===== config.mk =====
export PLATFORM = asap7
export DESIGN_NAME = instr_encoder
export DESIGN_NICKNAME = d
export VERILOG_FILES = /design/src/rtl/instr_encoder.sv
export SDC_FILE = /design/constraint.sdc
export NUM_CORES = 1
export LEC_CHECK = 0
export BUFFER_PORTS_ARGS = -buffer_cell BUFx2_ASAP7_75t_R
export CAP_MARGIN = 30
export CORE_UTILIZATION = 55
export CORNER = WC
export CTS_CLUSTER_DIAMETER = 50
export DETAILED_ROUTE_END_ITERATION = 12
export MAX_ROUTING_LAYER = M5
export PLACE_DENSITY = 0.83
export RECOVER_POWER = 100
export SLEW_MARGIN = 30
export SYNTH_ARGS = -nofsm -noshare
export SYNTH_HDL_FRONTEND = slang
export SYNTH_SLANG_ARGS = --single-unit

===== constraint.sdc =====
# times in ps, capacitances in fF
create_clock -name clk -period 560 [get_ports clk]
set_clock_uncertainty 5 [all_clocks]
set_input_delay 84 -clock clk [delete_from_list [all_inputs] [get_ports clk]]
set_output_delay 84 -clock clk [all_outputs]
set_load 3 [all_outputs]

===== src/rtl/instr_encoder.sv =====
// Encodes a small MIPS subset into 32-bit words and writes them sequentially
// into a 256-word instruction memory through a one-cycle write strobe.
module instr_encoder (
  input  logic        clk,
  input  logic        reset,
  input  logic        flush,
  input  logic        cmd_valid,
  output logic        cmd_ready,
  input  logic [3:0]  cmd_op,
  input  logic [4:0]  cmd_rs,
  input  logic [4:0]  cmd_rt,
  input  logic [4:0]  cmd_rd,
  input  logic [15:0] cmd_imm,
  output logic        mem_we,
  output logic [7:0]  mem_addr,
  output logic [31:0] mem_wdata,
  output logic [8:0]  count,
  output logic        full,
  output logic        err
);

  localparam int unsigned AW = 8;
  localparam int unsigned CW = 9;
  localparam int unsigned DEPTH = 256;

  localparam logic [3:0] OP_ADD = 4'd0;
  localparam logic [3:0] OP_SUB = 4'd1;
  localparam logic [3:0] OP_AND = 4'd2;
  localparam logic [3:0] OP_OR  = 4'd3;
  localparam logic [3:0] OP_SLT = 4'd4;
  localparam logic [3:0] OP_LW  = 4'd8;
  localparam logic [3:0] OP_SW  = 4'd9;
  localparam logic [3:0] OP_BEQ = 4'd10;

  typedef enum logic [1:0] {IDLE, ENC, WRITE, FULL} state_t;

  state_t          state_q, state_d;
  logic [AW-1:0]   ptr_q;
  logic [CW-1:0]   count_q;
  logic            op_ok_q;
  logic            accept;

  function automatic logic op_valid(input logic [3:0] op);
    case (op)
      OP_ADD, OP_SUB, OP_AND, OP_OR, OP_SLT, OP_LW, OP_SW, OP_BEQ: op_valid = 1'b1;
      default: op_valid = 1'b0;
    endcase
  endfunction

  // R-type carries the ALU function in funct; I-type carries a primary opcode.
  function automatic logic [31:0] encode(input logic [3:0] op, input logic [4:0] rs,
                                         input logic [4:0] rt, input logic [4:0] rd,
                                         input logic [15:0] imm);
    logic [5:0] funct;
    logic [5:0] opcode;
    funct  = 6'b000000;
    opcode = 6'b000000;
    encode = 32'd0;
    case (op)
      OP_ADD: funct = 6'b100000;
      OP_SUB: funct = 6'b100010;
      OP_AND: funct = 6'b100100;
      OP_OR:  funct = 6'b100101;
      OP_SLT: funct = 6'b101010;
      OP_LW:  opcode = 6'b100011;
      OP_SW:  opcode = 6'b101011;
      OP_BEQ: opcode = 6'b000100;
      default: ;
    endcase
    if (op[3])
      encode = {opcode, rs, rt, imm};
    else
      encode = {6'b000000, rs, rt, rd, 5'b00000, funct};
  endfunction

  always_ff @(posedge clk or posedge reset) begin
    if (reset) state_q <= IDLE;
    else       state_q <= state_d;
  end

  // Next state and strobes; flush overrides every transition.
  always_comb begin
    state_d   = state_q;
    cmd_ready = 1'b0;
    mem_we    = 1'b0;
    err       = 1'b0;
    case (state_q)
      IDLE: begin
        if (!flush) begin
          cmd_ready = 1'b1;
          if (cmd_valid) state_d = ENC;
        end
      end
      ENC: begin
        if (op_ok_q) begin
          state_d = WRITE;
        end else begin
          err     = !flush;
          state_d = IDLE;
        end
      end
      WRITE: begin
        mem_we  = !flush;
        state_d = (count_q == CW'(DEPTH - 1)) ? FULL : IDLE;
      end
      FULL: ;
      default: state_d = IDLE;
    endcase
    if (flush) state_d = IDLE;
  end

  assign accept = cmd_valid && cmd_ready;

  // Word and address are captured at accept so they stay stable through ENC and WRITE.
  always_ff @(posedge clk or posedge reset) begin
    if (reset) begin
      ptr_q     <= '0;
      count_q   <= '0;
      op_ok_q   <= 1'b0;
      mem_addr  <= '0;
      mem_wdata <= '0;
    end else if (flush) begin
      ptr_q    <= '0;
      count_q  <= '0;
      op_ok_q  <= 1'b0;
      mem_addr <= '0;
    end else begin
      if (accept) begin
        op_ok_q   <= op_valid(cmd_op);
        mem_wdata <= encode(cmd_op, cmd_rs, cmd_rt, cmd_rd, cmd_imm);
        mem_addr  <= ptr_q;
      end
      if (state_q == WRITE) begin
        ptr_q   <= ptr_q + AW'(1);
        count_q <= count_q + CW'(1);
      end
    end
  end

  assign count = count_q;
  assign full  = (count_q == CW'(DEPTH));

endmodule


==> metrics.md, run 1 <==
| Metric | Value |
|---|---|
| Drt drc | `0` |
| Antenna Nets Post-Route | `0` |
| Yosys cell types | `29` |
| Actual slew at the worst max-slew pin | `160 ps` |
| GP Congestion | `0.586` |
| Final Cycle Share | `90.4%` |
| CTS Buf Count | `9` |
| Pin count of the biggest net entering global routing | `49` |
| Root Driver | `BUFx2` |
| DP HPWL | `644 microns` |
| CTS resizes | `0` |
| Post-synthesis sequential area ratio | `51.4%` |
| Worst skew pair latency | `93 ps` |
| DIE AREA | `115 sq um` |
| Remaining global-route overflow | `0` |
| Ports | `between 90 and 100` |
| Area leader, netlist | `DFFASRHQNx1` |
| Total power | `slightly below 0.2 mW` |
| Share of layout cells above drive strength 1 | `39.1%` |
| Max-cap viol count | `0` |
| Final hold vios | `0` |
| Layout Nets | `between 400 and 500` |
| Crit path kind | `reg2out` |
| Leak pwr | `between 500 and 600 nW` |
| Syn Inst Count | `303` |
| PortBufs | `90` |
| Pwr dens | `3640 mW/mm^2` |
| Initial Util | `56.0%` |
| DR WL/cell | `1.69 microns` |
| Asr flop ratio synth | `100%` |
| Placed cell count | `500` |
| Critical Path Sink Type | `primary output` |
| TritonCTS clock tree | `built` |
| Drt first pass iters | `4` |
| Die W | `10.7 microns` |
| Row cnt | `32` |
| Longest Clk Path Bufs | `2` |
| Post-synth top flop | `DFFASRHQNx1` |
| First-pass GRT wire length | `1.39 mm` |
| Iter 0 DRT Violations | `between 70 and 80` |
| Fillers | `408` |
| Worst Path Buf+Inv | `2` |
| Hold Crit Class | `in2reg` |
| Core area | `75.1 sq um` |
| Min Hold Slack | `between 20 and 25 ps` |
| Die H | `approximately 11 microns` |
| Worst Path Arrival | `417 ps` |
| Critical Path RT | `about 470 ps` |
| Most common cell after layout, fill and taps aside | `BUFx2` |
| Layout area overhead | `27.3%` |
| GRT Util Overall | `12.4%` |
| Max_slew headroom | `50.0%` |
| Slowest CP cell | `DFFASRHQNx1` |
| Final setup fails | `0` |
| Number of global-route vias before repair | `2957` |
| Crit path cell chain | `INVx1, AND4x1, BUFx2` |
| Cell Area, Synth | `~42 sq um` |
| Syn avg cell area | `0.139 sq um` |
| Pins Over Slew Limit | `0` |
| Highest clock rate | `1970 MHz` |
| CTS clock-pin slew for the worst setup and hold paths | `50 ps` |
| Wirelength, routed | `between 800 and 900 microns` |
| Flops & latches, synth | `57` |
| Top post-synthesis cells by area | `DFFASRHQNx1 51%, INVx1 5.8%, OA21x2 5.8%` |
| CTS sink cnt | `between 50 and 60` |
| Synth warn | `1` |
| Setup TNS | `0 ps` |
| Post-Layout Cell Count | `519` |
| CP peak stage delay | `141 ps` |
| Status | `completed` |
| Worst setup SP type | `flop` |
| Final min period | `506 ps` |
| RSZ-0062 raised after global routing | `no` |
| DR vias | `3192` |
| H-tree depth | `3` |
| Critical path fanouts, max | `9` |
| Largest vdd supply drop | `between 0.001 and 0.0015 V` |
| DP Worst Slack | `~110 ps` |
| CP delay by family, top | `flip-flops` |
| Post-synth top area share | `51.4%` |
| Min setup slack post-route | `53.5 ps` |
| Most frequent cells in the layout | `109 x BUFx2, 57 x INVx1, 57 x DFFASRHQNx1, 57 x TIEHIx1, 24 x OA21x2` |
| # diodes | `0` |
| Vias per cell | `6.15` |
[metal layers]
layer / share of wire (%) / GRT usage [%] / wire length, microns
M7: 0 / - / 0
M6: 0 / - / 0
M5: 5.9 / 4.51 / 52
M4: 12 / 2.80 / 106
M3: 46 / 17.6 / 404
M2: 36 / 22.5 / 316
[what timing repair did]
action | 4_1_cts | 5_1_grt
hold buffers | 0 | 1
setup buffers | 0 | 0
hold endpoints to repair | 0 | 10
[final timing paths]
kind,startpoint,end,slack (ps),cells past startpoint
min reg2reg,ptr_q[7],mem_addr[7],76,1
min,flush,state_q[0],23,2
min in group asynchronous,reset,mem_wdata[21],39,3
max in group asynchronous,reset,count[4],343,4
max reg2reg,state_q[1],mem_wdata[28],125,5
max,state_q[0],err,54,3
[metrics by stage]
step / util (%) / cell area [sq um]
after floorplan: - / 44.5
after global placement: 69.1 / 51.9
after detailed placement: 69.1 / 51.9
after CTS: 71.1 / 53.4
after global routing: 71.3 / 53.6
final: 71.3 / 53.6
[final cells by class]
type	instances	area, sq um	share of cell area [%]
Tie cell	58	2.54	4.74
Clock buffer	11	1.04	1.93
Inverter	57	2.49	4.66
Multi-Input combinational cell	167	16.3	30.4
Timing Repair Buffer	100	7.29	13.6
Clock inverter	5	0.452	0.844
Tap cell	64	1.87	3.48
Sequential cell	57	21.6	40.3
[synthesized netlist by cell type, types with 2 or more instances]
cell         count
OAI21x1         10
OR5x1            4
DFFASRHQNx1     57
AO21x1          23
OA21x2          24
BUFx4f           3
AND2x2          13
OR2x2           17
NOR2x1           5
OA211x2          3
XOR2x2           2
INVx1           56
NAND2x1          7
OR4x1            5
AOI21x1          3
BUFx2           16
AND4x1           6
OR3x1           15
AND5x1           3
AND3x1          22
[report_power, final]
| group | internal [mW] | switching (mW) | leakage (nW) |
|---|---|---|---|
| clock | 0.0271 | 0.0380 | 23.5 |
| sequential | 0.0755 | 0.00299 | 121 |
| combinational | 0.0219 | 0.0289 | 405 |
[cell families (layout without fill, tap and decap cells)]
| logic type | count (synthesis) | count (layout) | synth area share (%) |
|---|---|---|---|
| and+or+nand+nor | 99 | 99 | 21.6 |
| buffers and inverters | 77 | 173 | 9.77 |
| AOI/OAI and AO/OA | 64 | 64 | 15.5 |
| DFF | 57 | 57 | 51.4 |
| xor gates and xnor gates | 4 | 4 | 1.56 |
| other | 2 | 58 | 0.208 |
[state kept, by name (all words and copies together) (netlist names)]
signal     flops
ptr_q          8
mem_wdata     29
op_ok_q        1
state_q        2
count          9
mem_addr       8
Power figures use the tool's default switching activity.
==> run 2, diff against run 1 <==
--- a/config.mk
+++ b/config.mk
@@ -14,6 +14,7 @@
 export MAX_ROUTING_LAYER = M5
 export PLACE_DENSITY = 0.83
 export RECOVER_POWER = 100
+export REMOVE_ABC_BUFFERS = 1
 export SLEW_MARGIN = 30
 export SYNTH_ARGS = -nofsm -noshare
 export SYNTH_HDL_FRONTEND = slang
==> run 2 against run 1 <==
The run now ends with capacitance limit, slew limit unresolved. Sequential power is essentially flat. Count of clock-buffer cells in the layout grew 3. Routed wire length shrank 5.6%. Combinational power is essentially flat. Sequential share of layout area is essentially flat. First-iteration DRC count grew 31%. Utilization shrank 0.078 points. Critical endpoint unchanged. Largest power group unchanged.
==> metrics.md, run 2 (synthesis gave the netlist of run 1 again) <==
| Metric | Value |
|---|---|
| Status | `finished, violations left` |
| Failing checks | `capacitance limit, slew limit` |
| DR vias | `3229 (+1.2%)` |
| Wirelength, routed | `830 microns (-5.6%)` |
| GP Congestion | `0.601 (+2.5%)` |
| Worst Path Arrival | `411 ps (-6 ps)` |
| Pwr dens | `3790 mW/mm^2 (+4.1%)` |
| Clock Power Share | `36.0% (+2.6 points)` |
| H-tree depth | `3 (unchanged)` |
| # hold bufs at CTS | `0 (unchanged)` |
| Core area | `75.1 sq um (unchanged)` |
| Worst setup SP type | `flop` |
| Crit path kind | `reg2out` |
| Longest Clk Path Bufs | `2 (unchanged)` |
| First-pass GRT wire length | `1.38 mm (-0.50%)` |
| Final Cycle Share | `89.3% (-1.1 points)` |
| Actual slew at the worst max-slew pin | `751 ps (+591 ps)` |
| Die W | `10.7 microns (unchanged)` |
| Slowest CP cell | `DFFASRHQNx1` |
| Die H | `10.7 microns (unchanged)` |
| Layout Nets | `485 (-0.82%)` |
| Crit path cell chain | `INVx1, AND4x1, BUFx2` |
| Hold depth | `3 (+1)` |
| Worst Hold Launch | `cmd_imm[4]` |
| M4 routed WL | `77 microns (-27%)` |
| Root Driver | `BUFx2` |
| Final hold vios | `0 (unchanged)` |
| CTS sink cnt | `57 (unchanged)` |
| Iter 0 DRT Violations | `94 (+31%)` |
| DIE AREA | `115 sq um (unchanged)` |
| Switching share of power | `32.6% (-3.2 points)` |
| Number of flip-flops in the largest register | `29 (unchanged)` |
| Combinational power share | `25.1% (-1.2 points)` |
| Highest clock rate | `2000 MHz (+1.2%)` |
| Ports | `92 (unchanged)` |
| CP peak stage delay | `139 ps (-3 ps)` |
| Worst Path Buf+Inv | `2 (unchanged)` |
| Max-cap viol count | `1 (+1)` |
| Critical Path Start | `state_q[0]` |
| TritonCTS clock tree | `built` |
| Critical Path RT | `471 ps (about the same)` |
| Post-Layout Cell Count | `515 (-0.77%)` |
| Internal power | `0.136 mW (+9.3%)` |
| Setup bufs post-CTS | `0 (unchanged)` |
| DR WL/cell | `1.61 microns (-4.8%)` |
| Hold EP | `mem_wdata[4]` |
| RSZ-0062 raised after global routing | `no` |
| GRT Util Overall | `12.2% (-0.23 points)` |
| Number of global-route vias before repair | `3122 (+5.6%)` |
| Setup TNS | `0 ps (unchanged)` |
| Worst skew pair latency | `91 ps (-2 ps)` |
| Drt first pass iters | `3 (-1)` |
| Critical path fanouts, max | `9 (unchanged)` |
| Layout area overhead | `27.1%` |
| CTS resizes | `0 (unchanged)` |
| Row cnt | `32 (unchanged)` |
| Net Switching | `0.0660 mW (-5.5%)` |
| Leak pwr | `551 nW (+0.36%)` |
| Initial Util | `56.0% (unchanged)` |
| Sequential group share of total power | `38.9% (-1.4 points)` |
| Utilization after layout | `71.2% (-0.078 points)` |
| Hold Crit Class | `in2reg` |
| CTS clock-pin slew for the worst setup and hold paths | `50 ps (about the same)` |
| Pins Over Slew Limit | `58 (+58)` |
| Final min period | `500 ps (-6.14 ps)` |
| Largest vdd supply drop | `0.00127 V (+15%)` |
| Vias per cell | `6.27 (+1.9%)` |
| Reg2Reg Launch Point | `state_q[0]` |
| DP HPWL | `616 microns (-4.3%)` |
| CTS Buf Count | `9 (unchanged)` |
| Max_slew headroom | `-135% (-180 points)` |
| M2 wire length | `291 microns (-7.9%)` |
| Largest Register | `mem_wdata` |
| PortBufs | `90 (unchanged)` |
| Antenna Nets Post-Route | `0 (unchanged)` |
| CP delay by family, top | `flip-flops` |
| Reg-to-Reg End | `mem_wdata[16]` |
| Most frequent cells in the layout | `106 x BUFx2, 57 x INVx1, 57 x DFFASRHQNx1, 57 x TIEHIx1, 24 x OA21x2` |
| Placed cell count | `499 (-0.20%)` |
| R2R Setup Slk | `89 ps (-37 ps)` |
| Drt drc | `0 (unchanged)` |
| Pin count of the biggest net entering global routing | `58 (+18%)` |
| DR WL M3 | `396 microns (-2.0%)` |
| Critical Path Sink Type | `primary output` |
| # diodes | `0 (unchanged)` |
| Most common cell after layout, fill and taps aside | `BUFx2` |
| Worst Reg-to-Reg Cells | `5 (unchanged)` |
| Final setup fails | `0 (unchanged)` |
| Share of layout cells above drive strength 1 | `38.6% (-0.54 points)` |
| Remaining global-route overflow | `0 (unchanged)` |
[run 2: cell types whose count changed in the layout (fill, tap and decap cells not counted)]
cell    previous run  this run
BUFx2            109       106
INVx4              1         0
INVx6              1         0
INVx3              2         1
BUFx10             1         4
BUFx8              1         0
[run 2: routing by layer]
| metal | vias to the layer above | track usage (%) | part of all wire (%) |
|---|---|---|---|
| M7 | - | - | 0 |
| M6 | 0 | - | 0 |
| M1 | 1212 | - | - |
| M4 | 71 | 2.51 | 9.3 |
| M5 | 0 | 5.37 | 7.8 |
| M3 | 234 | 17.9 | 48 |
| M2 | 1712 | 20.6 | 35 |
[run 2: cell type report]
type,count,area (sq um)
Inverter,57,2.49
Clock buffer,14,1.55
Clock inverter,2,0.175
Tie cell,58,2.54
Multi-Input combinational cell,167,16.3
Fill cell,430,21.6
Sequential cell,57,21.6
Timing Repair Buffer,96,7.00
Tap cell,64,1.87
[run 2: stage by stage]
| step | power (mW) | hold slack, ps | setup WS [ps] | cell area, sq um |
|---|---|---|---|---|
| 6_report | 0.203 | 26.5 | 59.7 | 53.5 |
| 5_1_grt | 0.209 | 21.8 | 39.2 | 53.5 |
| 4_1_cts | 0.204 | 26.4 | 86.3 | 53.7 |
| 3_5_place_dp | 0.132 | 79.9 | 121 | 52.0 |
| 3_3_place_gp | 0.132 | 78.4 | 120 | 52.0 |
| 2_1_floorplan | 0.114 | 73.5 | 32.9 | 42.9 |
[run 2: how the worst max path moves through the flow]
stage               cells after the start       endpoint  slack (ps)
finish                                  3            err          60
global placement                        5    mem_addr[4]         120
CTS                                     3            err          86
floorplan                               4  mem_wdata[29]          33
global route                            3            err          39
detailed placement                      5  mem_wdata[16]         121
[run 2: worst register-to-register path, stage delays in order (launching register included)]
cell and delay [ps]:
DFFASRHQNx1 139, NAND2x1 47, OR3x1 82, BUFx2 88, OR2x2 50, OA21x2 32
[run 2: power by group through the flow]
stage	logic, mW	registers, mW	clock network [mW]
after floorplan	0.0335	0.0805	0
after global placement	0.0511	0.0807	0
after detailed placement	0.0515	0.0809	0
after CTS	0.0517	0.0788	0.0733
after global routing	0.0535	0.0792	0.0767
final	0.0509	0.0789	0.0729
